### src/rtl/pp_carry_accum_reg.sv
// Partial-product / carry shift-accumulator for the sequential Booth multiplier datapath.
// Latency: product and done appear one cycle after the last accepted step.
// Backpressure: none; rows are taken whenever busy and step_valid, and dropped otherwise.
module pp_carry_accum_reg #(
    parameter  int WIDTH = 32,
    parameter  int SHIFT = 4,
    localparam int PP_W  = WIDTH + SHIFT - 1
) (
    input  logic                 clk,
    input  logic                 rst_n,
    input  logic                 start,
    input  logic                 step_valid,
    input  logic [PP_W-1:0]      pp_din,
    input  logic [PP_W-1:0]      carry_din,
    output logic [2*WIDTH-1:0]   pp_dout,
    output logic [2*WIDTH-1:0]   carry_dout,
    output logic                 busy,
    output logic                 done,
    output logic [2*WIDTH-1:0]   product,
    output logic                 product_valid
);
    localparam int STEPS = WIDTH / SHIFT;
    localparam int CNT_W = $clog2(STEPS + 1);
    localparam logic [CNT_W-1:0] LAST_CNT = CNT_W'(STEPS - 1);

    typedef enum logic [1:0] {
        IDLE   = 2'd0,
        ACCUM  = 2'd1,
        FINISH = 2'd2
    } state_t;

    state_t             state;
    state_t             state_nxt;
    logic [CNT_W-1:0]   step_cnt;
    logic [2*WIDTH-1:0] pp_q;
    logic [2*WIDTH-1:0] carry_q;
    logic [2*WIDTH-1:0] pp_shift;
    logic [2*WIDTH-1:0] carry_shift;
    logic               accept;
    logic               finish;

    // New row lands on top; previously retired low bits slide down by SHIFT.
    generate
        if (SHIFT < WIDTH) begin : g_keep_low
            assign pp_shift    = {pp_din[PP_W-1], pp_din, pp_q[WIDTH-1:SHIFT]};
            assign carry_shift = {carry_din, 1'b0, carry_q[WIDTH-1:SHIFT]};
        end else begin : g_no_low
            assign pp_shift    = {pp_din[PP_W-1], pp_din};
            assign carry_shift = {carry_din, 1'b0};
        end
    endgenerate

    always_comb begin
        state_nxt = state;
        accept    = 1'b0;
        finish    = 1'b0;
        if (start) begin
            state_nxt = ACCUM;
        end else begin
            case (state)
                IDLE: begin
                    state_nxt = IDLE;
                end
                ACCUM: begin
                    if (step_valid) begin
                        accept = 1'b1;
                        if (step_cnt == LAST_CNT) begin
                            state_nxt = FINISH;
                        end
                    end
                end
                FINISH: begin
                    finish    = 1'b1;
                    state_nxt = IDLE;
                end
                default: begin
                    state_nxt = IDLE;
                end
            endcase
        end
    end

    always_ff @(posedge clk or negedge rst_n) begin
        if (!rst_n) begin
            state <= IDLE;
        end else begin
            state <= state_nxt;
        end
    end

    always_ff @(posedge clk or negedge rst_n) begin
        if (!rst_n) begin
            pp_q          <= '0;
            carry_q       <= '0;
            step_cnt      <= '0;
            product       <= '0;
            product_valid <= 1'b0;
            done          <= 1'b0;
        end else if (start) begin
            // product keeps its last value; only the valid flag is withdrawn
            pp_q          <= '0;
            carry_q       <= '0;
            step_cnt      <= '0;
            product_valid <= 1'b0;
            done          <= 1'b0;
        end else begin
            done <= finish;
            if (accept) begin
                pp_q     <= pp_shift;
                carry_q  <= carry_shift;
                step_cnt <= step_cnt + CNT_W'(1);
            end
            if (finish) begin
                product       <= pp_q + carry_q;
                product_valid <= 1'b1;
            end
        end
    end

    assign pp_dout    = pp_q;
    assign carry_dout = carry_q;
    assign busy       = (state == ACCUM);

endmodule

### config.mk
export PLATFORM = asap7
export DESIGN_NAME = pp_carry_accum_reg
export DESIGN_NICKNAME = d
export VERILOG_FILES = /design/src/rtl/pp_carry_accum_reg.sv
export SDC_FILE = /design/constraint.sdc
export NUM_CORES = 1
export LEC_CHECK = 0
export ABC_CLOCK_PERIOD_IN_PS = 370
export BUFFER_PORTS_ARGS = -buffer_cell BUFx4_ASAP7_75t_R
export CORE_AREA = 1 1 18.5 22.1
export CORNER = BC
export CTS_BUF_LIST = BUFx4_ASAP7_75t_R BUFx8_ASAP7_75t_R BUFx16f_ASAP7_75t_R
export DETAILED_ROUTE_END_ITERATION = 10
export DIE_AREA = 0 0 19.5 23.1
export PLACE_DENSITY = 0.82
export SLEW_MARGIN = 5
export SYNTH_ARGS = -nofsm -noshare
export SYNTH_HDL_FRONTEND = slang
export SYNTH_SLANG_ARGS = --single-unit
### constraint.sdc
# times in ps, capacitances in fF
create_clock -name clk -period 370 [get_ports clk]
set_clock_uncertainty 15 [all_clocks]
set_input_delay 55.5 -clock clk [delete_from_list [all_inputs] [get_ports clk]]
set_output_delay 55.5 -clock clk [all_outputs]
set_load 3 [all_outputs]
== Word level (Yosys, flattened, before mapping) ==
Index checks and enable logic that the tools add are counted.

* $add $sub $neg: 2
* Equality and inequality tests: 5
* Mux-type cells: 18
* Bitwise logic cells: 1
* Reductions and logical operators: 4

{| class="wikitable"
|+ Operators by type and width
! kind !! count
|-
| two-way mux 64 bit || 4
|-
| adder 64 bit || 1
|-
| two-way mux 1 bit || 8
|-
| two-way mux 2 bit || 4
|-
| two-way mux 4 bit || 2
|-
| adder 4 x 1 -> 4 bit, second input constant || 1
|-
| == test 4 x 3 -> 1 bit, second input constant || 1
|-
| AND reduction 2 bit || 2
|-
| nonzero test 2 bit || 2
|-
| inequality test 3 x 2 -> 1 bit, second input constant || 1
|-
| inequality test 3 bit, second input constant || 1
|-
| == test 2 x 1 -> 1 bit, second input constant || 1
|-
| == test 2 bit, second input constant || 1
|-
| NOT 1 bit || 1
|}

* Register bits: 200
* Output and inout bits: 195
* Logic and storage cells: 37

== Longest topological paths before layout ==
Gate-level depths: netlist of the first run.

* Depth in word-level cells: 5
* Depth in mapped cells: 10

== Worst setup path before layout of the first run ==
Ideal clock, no wire load.

* Path kind: register to register
* Start: register carry_q[2] (netlist: carry_dout[2])
* End: register product[27]
* Setup time: 14.7 ps
* Arrival time: 289.4 ps
* Path slack: 50.9 ps
* Stages on the path, launching flop included: 11
* Path through: DFFASRHQNx1 -> INVx1 -> FAx1 -> MAJx2 -> OR5x1 -> AO31x2 -> AO21x1 -> OR4x1 -> NAND3x1 -> XNOR2x2 -> OA21x2

* Longest elaborated chain between the ends: 1

{| class="wikitable"
|+ Ends and longest elaborated chain
! what !! RTL line !! source
|-
| start: declaration || 36 || <nowiki>logic [2*WIDTH-1:0] carry_q;</nowiki>
|-
| start signal: assignment || 110 || <nowiki>carry_q <= carry_shift;</nowiki>
|-
| adder 64 bit || 114 || <nowiki>product <= pp_q + carry_q;</nowiki>
|-
| end signal: assignment || 114 ||
|-
| end: declaration || 19 || <nowiki>output logic [2*WIDTH-1:0] product,</nowiki>
|}

No other way between the ends.
A chain may end at the register's enable or synchronous reset.

== Worst setup path after layout of the first run ==
* Start: register carry_q[1] (netlist: carry_dout[1])
* End: register product[27]

The elaborated chain is that of the path after synthesis.

==> results of run 1 <==
==> sequential cells by signal (all words and copies together) (netlist names) <==
signal,cells
carry_dout,56
done,1
pp_dout,63
product,64
product_valid,1
state,2
step_cnt,4
==> cells in the final DEF, fill, tap and decap left out, types with 11 or more instances in the layout <==
cell         instances
BUFx4              262
INVx1              205
DFFASRHQNx1        191
TIEHIx1            191
BUFx2              160
NAND2x1            147
OA211x2            138
OR2x2              126
OA21x2              80
AND2x2              75
AO21x1              64
XNOR2x2             56
XOR2x2              44
AND4x1              34
OAI21x1             33
OR3x1               32
OR4x1               31
MAJx2               25
AND3x1              25
NOR2x1              16
AOI21x1             16
BUFx16f             16
AO221x1             14
AOI221x1            13
OA22x2              12
AOI211x1            11
==> worst paths after layout <==
kind | from | endpoint | cells past startpoint
worst max-delay path | carry_dout[1] | product[27] | 10
worst min-delay path | pp_din[5] | pp_dout[33] | 4
worst max register to register | carry_dout[1] | product[27] | 10
worst min register to register | product[9] | product[9] | 1
max in group asynchronous | rst_n | pp_dout[1] | 5
min in group asynchronous | rst_n | product[37] | 4
==> worst reg2reg max path, stage by stage (launching register included) <==
cell and delay (ps):
DFFASRHQNx1 50, NOR2x1 19, FAx1 25, MAJx2 27, OR5x1 36, AO31x2 21
AO21x1 23, OR4x1 30, NAND3x1 35, XNOR2x2 32, OA21x2 15
==> stage by stage <==
stage	total power [W]	util
2_1_floorplan	0.00113	-
4_1_cts	0.00216	0.720
5_1_grt	0.00222	0.722
6_report	0.00217	0.722
3_3_place_gp	0.00129	0.668
3_5_place_dp	0.00130	0.668
==> cell type report <==
type | count | area [µm²]
tie cells | 199 | 8.70
flip-flops and latches | 191 | 72.4
multi-input cells | 1068 | 119
well taps | 154 | 4.49
clock inverters | 14 | 2.73
fillers | 1715 | 101
clock buffers | 18 | 5.34
inverters | 207 | 9.08
repair buffers | 437 | 40.2
==> where the power goes <==
group / switching (W) / internal [W]
logic: 0.000318 / 0.000342
clock network: 0.000369 / 0.000463
registers: 0.0000755 / 0.000599
total: 0.000762 / 0.00140
==> timing repair <==
action                     4_1_cts  5_1_grt
hold buffers                   148       12
hold endpoints to repair       107       12
setup endpoints to repair        0        0
==> kinds of logic after synthesis <==
family / synth area share
AO/OA/AOI/OAI: 0.243
XOR/XNOR: 0.0820
adder cells (fa/ha/maj): 0.0167
buffers and inverters: 0.0815
flip-flops: 0.348
other: 0.000420
AND/OR/NAND/NOR: 0.229
==> cells in the mapped netlist (25+ instances only) <==
cell	instances	area, µm²
AND3x1	26	2.27
OAI21x1	33	3.85
AND4x1	34	3.47
AO21x1	64	5.60
XNOR2x2	56	8.98
OR3x1	33	2.89
DFFASRHQNx1	191	72.4
XOR2x2	44	7.06
OA211x2	138	16.1
BUFx2	89	6.49
AND2x2	75	6.56
INVx1	207	9.05
MAJx2	25	3.28
OR2x2	126	11.0
NAND2x1	147	12.9
OR4x1	31	3.16
OA21x2	80	8.16
==> metal layers <==
metal,part of all wire,vias up
M2,0.34,9458
M4,0.12,171
M7,0,-
M3,0.52,1315
M5,0.025,0
M6,0,0
M1,-,6245
==> results.cfg, run 1 <==
[logic_synthesis]
avgSynthCellArea_um2 = 0.133
yosysWarnings = 1
ys_ff_latch = 191
netlist-cell-type-count = 51
synth_area_um2 = 208
async_flop_share = 1.00
synth_ff_type = DFFASRHQNx1
synth-seq-area-share = 0.348
syn_inst = 1569

[setup_path]
startpoint_type = flop
crit_family = simple AND/OR/NAND/NOR gates
crit_type = flop to flop
critPathCaptureType = flop
r2r_slack_ps = 30
cpMaxStageDelayCell = DFFASRHQNx1
worstPathMaxFanout = 8
cpPeakStageDelay_ps = 50
crit_buf_inv = 0
cp.arrival_ps = 393
path_cells = NOR2x1 -> FAx1 -> MAJx2 -> OR5x1 -> AO31x2 -> AO21x1 -> OR4x1 -> NAND3x1 -> XNOR2x2 -> OA21x2
required_ps = 423

[power]
leakage_nw = 153
ir_drop_mv = 5.00
powerDensity_nw_per_um2 = 8270

[routing]
vias = 17189
postRouteAntennaNets = 0
first_pass_iters = 4
wl_m3_um = 2770
dr.first_iter.drc_count = 482
drcViolationCount = 0
dr_wl_m4_um = 611
wl_m2_um = 1790
wl_um = 5300
routedWlPerCell_um = 2.32
drt-vias-per-instance = 7.51

[grt]
grtUsagem4 = 0.0376
grt_pass1_vias = 15400
grt_use_m2 = 0.307
grt_usage = 0.139
gr-total-overflow = 0
grt_max_degree = 88
top_usage_layer = M2
grt_use_m3 = 0.301
grt_pass1_wl_um = 8070

[final_layout]
layout-drive-gt1-share = 0.499
finalNetCount = 2196
final_cells = 2288
area_delta_synth_final_pct = 25.7
final_area_um2 = 262
diodes = 0

[clocking]
insertion_delay_ps = 87
root_buffer = BUFx4
cts_setup_buffers = 0
cts_buffers = 17
postCtsResizedCells = 0
cts_tree = done
h-tree-depth = 4
cts.sinks = 191
ctsLongestPathBuffers = 2
path_clk_slew_ps = 13

[sta]
rsz0062_at_grt = no
fin_tns_setup_ps = 0
worstMarginPinSlew_ps = 203
finalHoldViolations = 0
setup_violations = 0
slew_violations = 0
min_period_over_period = 0.919
period_needed_ps = 340
timing.hold.ws_ps = 3.48
layout_setup_ws_ps = 29.9
max_clock_freq_mhz = 2940
timing.slew.headroom = 0.366

[placement]
place_hpwl_um = 3950
port_buffers = 260
place_inst = 2096
place_ws_ps = 37.2
globalplace.congestion = 0.608
place_area_um2 = 242

[floorplanning]
fp.dieH_um = 23.1
rows = 77
core-area_um2 = 363
ios = 269
initial_core_util = 0.575
die_w_um = 19.5
die_area_um2 = 450

[flow_run]
max_cap_viol_count = 0

[run_status]
outcome = finished clean

[hold_path]
hp-class = input pin to flop
(Power assumes the default switching activity.)
==> run 2: changes to the inputs <==
Settings changed: CORE_AREA 1 1 18.5 22.1 to 1 1 22 26.4, DIE_AREA 0 0 19.5 23.1 to 0 0 23 27.4, PLACE_DENSITY 0.82 to unset.
==> run 2 against run 1 <==
Net effect: first-iteration DRC count fell by 16%; hold slack improved by 1.5 ps; power fell by 2.2%; flip-flop and latch count did not move; clock-buffer cell count rose by 3; via count fell by 5.9%; cell count fell by 2.4%; largest cell class unchanged; critical path depth did not move; setup slack improved by 2.1 ps.
==> results.cfg, run 2 (synthesized netlist as in run 1, its figures left out) <==
[sta]
fin_tns_setup_ps = 0
finalHoldViolations = 0
slew_violations = 0
layout_setup_ws_ps = 32.0
min_period_over_period = 0.914
max_clock_freq_mhz = 2960
worstMarginPinSlew_ps = 207
timing.slew.headroom = 0.352
period_needed_ps = 338
setup_violations = 0
rsz0062_at_grt = no

[grt]
grt_usage = 0.104
gr-total-overflow = 0
grt_pass1_wl_um = 8310
grt_pass1_vias = 14727
grt_max_degree = 92

[setup_path]
critPathCaptureType = flop
crit_buf_inv = 0
worstPathMaxFanout = 8
required_ps = 401
crit_family = simple AND/OR/NAND/NOR gates
cpMaxStageDelayCell = DFFASRHQNx1
path_cells = NOR2x1 -> FAx1 -> MAJx2 -> OR5x1 -> AO31x2 -> AO21x1 -> OR4x1 -> NAND3x1 -> XNOR2x2 -> OA21x2
cp.arrival_ps = 369
r2r_slack_ps = 32
crit_type = flop to flop
startpoint_type = flop
cpPeakStageDelay_ps = 50

[floorplanning]
initial_core_util = 0.396
die_area_um2 = 630
die_w_um = 23
core-area_um2 = 526
rows = 93
ios = 269
fp.dieH_um = 27.4

[routing]
wl_um = 5480
vias = 16178
dr.first_iter.drc_count = 407
drt-vias-per-instance = 7.24
routedWlPerCell_um = 2.45
first_pass_iters = 4
postRouteAntennaNets = 0
drcViolationCount = 0

[final_layout]
layout-drive-gt1-share = 0.477
diodes = 0
area_delta_synth_final_pct = 22.6
regMostFlops = product
layout_common_cells = BUFx4, INVx1, DFFASRHQNx1, TIEHIx1, NAND2x1
finalNetCount = 2109
final_cells = 2233
multi_input_area_um2 = 119
nFillCells = 2817
final_common_cell = BUFx4
seqCellArea_um2 = 72.4
final_area_um2 = 255
largest_register_ffs = 64

[clocking]
postCtsResizedCells = 0
cts.sinks = 191
h-tree-depth = 4
root_buffer = BUFx8
insertion_delay_ps = 65
cts_tree = done
cts_setup_buffers = 0
ctsLongestPathBuffers = 2
cts_buffers = 17
path_clk_slew_ps = 11
postCtsHoldBufs = 72

[placement]
globalplace.congestion = 0.591
place_area_um2 = 243
place_hpwl_um = 4320
place_ws_ps = 37.2
port_buffers = 260
place_inst = 2129

[run_status]
outcome = finished clean

[power]
leakage_nw = 150
powerDensity_nw_per_um2 = 8290
ir_drop_mv = 4.80

[flow_run]
max_cap_viol_count = 0

[hold_path]
hp-class = input pin to asynchronous set/reset pin
[run 2: changes by cell type in the layout (fill, tap and decap cells not counted), sizes merged]
cell / previous run / this run
INV: 215 / 217
BUF: 455 / 371
CKINVDC: 6 / 1
[run 2: routing by layer]
metal,wire length (µm),track usage
M2,2130,0.241
M3,2730,0.212
M4,477,0.0284
M5,146,0.0250
M7,0,0
M6,0,0
[run 2: worst paths after layout]
kind / start / endpoint / depth (start not counted)
worst max-delay path: carry_dout[1] / product[27] / 10
worst min-delay path: rst_n / product[6] / 2
worst max register to register: carry_dout[1] / product[27] / 10
worst min register to register: product[9] / product[9] / 1
max in group asynchronous: rst_n / pp_dout[33] / 3
min in group clk: start / state[0] / 3
[run 2: layout make-up]
type,count,share of cell area
Clock buffer,21,0.0227
Clock inverter,11,0.00468
Inverter,207,0.0356
Multi-Input combinational cell,1068,0.466
Sequential cell,191,0.283
Tap cell,186,0.0212
Tie cell,199,0.0341
Timing Repair Buffer,350,0.133
[run 2: where the power goes]
group          internal (W)  leakage, nW  switching (W)  total (W)
combinational      0.000326          122       0.000312   0.000638
sequential         0.000600         21.2      0.0000732   0.000673
clock              0.000463         6.50       0.000344   0.000807
[run 2: stage by stage]
| stage | hold slack [ps] | power (W) | util |
|---|---|---|---|
| final | 5.03 | 0.00212 | 0.486 |
| after global routing | 4.37 | 0.00219 | 0.486 |
| after CTS | 3.31 | 0.00213 | 0.486 |
| after detailed placement | 24.8 | 0.00131 | 0.462 |
| after global placement | 24.2 | 0.00130 | 0.462 |
| after floorplan | 21.9 | 0.00113 | - |
==> run 3: changes to the inputs <==
Settings changed: CELL_PAD_IN_SITES_DETAIL_PLACEMENT set to 0, CELL_PAD_IN_SITES_GLOBAL_PLACEMENT set to 1, HOLD_SLACK_MARGIN set to 12.0, PLACE_DENSITY_LB_ADDON set to 0.1, RECOVER_POWER set to 50.
==> run 3 against run 2 <==
Net effect: power increased by 0.60%; hold slack improved by 15 ps; non-clock buffer count increased by 75; wire length increased by 3.7%; core utilization increased by 1.0 points; final area increased by 2.1%; sequential share of layout area decreased by 0.58 points; via count increased by 1.8%; critical path type unchanged.
==> results.cfg, run 3 (synthesized netlist as in run 1, its figures left out) <==
[routing]
drt-vias-per-instance = 7.14
dr.first_iter.drc_count = 313
wl_m3_um = 2860
vias = 16473
routed.top_layer = M5
postRouteAntennaNets = 0
drcViolationCount = 0
routedWlPerCell_um = 2.46
first_pass_iters = 4
dr_wl_m4_um = 404
wl_um = 5690
wl_m2_um = 2250

[sta]
fin_tns_setup_ps = 0
period_needed_ps = 342
layout_setup_ws_ps = 27.6
worstMarginPinSlew_ps = 240
finalHoldViolations = 0
timing.slew.headroom = 0.250
rsz0062_at_grt = no
setup_violations = 0
min_period_over_period = 0.925
slew_violations = 0
max_clock_freq_mhz = 2920

[clocking]
insertion_delay_ps = 63
ctsLongestPathBuffers = 2
path_clk_slew_ps = 14
postCtsResizedCells = 0
cts.sinks = 191
cts_tree = done
h-tree-depth = 4
root_buffer = BUFx8
cts_buffers = 17

[grt]
gr-total-overflow = 0
grt_usage = 0.108
grt_pass1_wl_um = 8600
grt_max_degree = 75
grt_pass1_vias = 15156

[power]
leakage_nw = 152
p_int_w = 0.00140
power_frac_comb = 0.308
power_frac_clock = 0.376
ir_drop_mv = 4.86
powerDensity_nw_per_um2 = 8170
switchingPower_w = 0.000735
p_sw_frac = 0.345
power_frac_seq = 0.316
power_w = 0.00213

[setup_path]
worstPathMaxFanout = 8
startpoint_type = flop
crit_type = flop to flop
required_ps = 400
cp.arrival_ps = 372
critPathCaptureType = flop

[floorplanning]
rows = 93
ios = 269
fp.dieH_um = 27.4
core-area_um2 = 526
die_w_um = 23
die_area_um2 = 630
initial_core_util = 0.396

[run_status]
outcome = finished clean

[final_layout]
layout_common_cells = BUFx4, INVx1, DFFASRHQNx1, TIEHIx1, BUFx2
finalNetCount = 2184
nFillCells = 2903
largest_register_ffs = 64
layout-drive-gt1-share = 0.495
area_delta_synth_final_pct = 25.2
final_util = 0.496
regMostFlops = product
final_common_cell = BUFx4
diodes = 0

[placement]
place_hpwl_um = 4460
globalplace.congestion = 0.588
place_ws_ps = 34.1
port_buffers = 260

[hold_path]
hp-class = input pin to flop

[flow_run]
max_cap_viol_count = 0
[run 3: cell types whose count changed in the layout (fill, tap and decap cells not counted), sizes merged]
cell / previous run / this run
BUF: 371 / 445
CKINVDC: 1 / 3
INV: 217 / 216
[run 3: cell type report]
cell class,count,area (µm²),area share
multi-input cells,1068,119,0.456
flip-flops and latches,191,72.4,0.278
repair buffers,425,38.9,0.149
inverters,207,9.07,0.0348
tie cells,199,8.70,0.0334
clock buffers,20,5.69,0.0218
well taps,186,5.42,0.0208
clock inverters,12,1.62,0.00621
[run 3: worst paths after layout]
check | startpoint | slack [ps] | cells past startpoint | end
worst max-delay path | pp_dout[1] | 28 | 10 | product[27]
worst min-delay path | start | 20 | 4 | state[0]
worst max register to register | pp_dout[1] | 28 | 10 | product[27]
worst min register to register | product[9] | 24 | 1 | product[9]
max in group asynchronous | rst_n | 198 | 4 | carry_dout[56]
min in group asynchronous | rst_n | 27 | 3 | carry_dout[14]
[run 3: power groups by stage]
stage	sequential (W)	clock, W	combinational, W
2_1_floorplan	0.000655	0	0.000479
3_3_place_gp	0.000684	0	0.000622
3_5_place_dp	0.000685	0	0.000623
4_1_cts	0.000674	0.000816	0.000658
5_1_grt	0.000677	0.000838	0.000683
6_report	0.000673	0.000801	0.000657
[run 3: per-layer routing]
metal | vias up | GRT usage
M3 | 832 | 0.223
M6 | 0 | 0
M5 | 0 | 0.0274
M7 | - | 0
M4 | 165 | 0.0254
M1 | 6225 | -
M2 | 9251 | 0.250
[run 3: worst max-delay path, stage by stage, from the launching register on]
cell	delay [ps]
DFFASRHQNx1	50
NOR2x1	19
FAx1	24
MAJx2	27
OR5x1	36
AO31x2	20
AO21x1	21
OR4x1	30
NAND3x1	36
XNOR2x2	30
OA21x2	15
[run 3: per-stage QoR]
step                std cells  area [µm²]  hold slack, ps
floorplan                1766         217            21.9
global placement         2130         243            23.1
detailed placement       2130         243            23.4
CTS                      2308         261            14.0
global route             2308         261            17.9
finish                   2308         261            19.9
[run 3: timing repair]
action | CTS | global route
hold endpoints to repair | 117 | 0
setup buffers | 0 | 0
hold buffers | 146 | 0
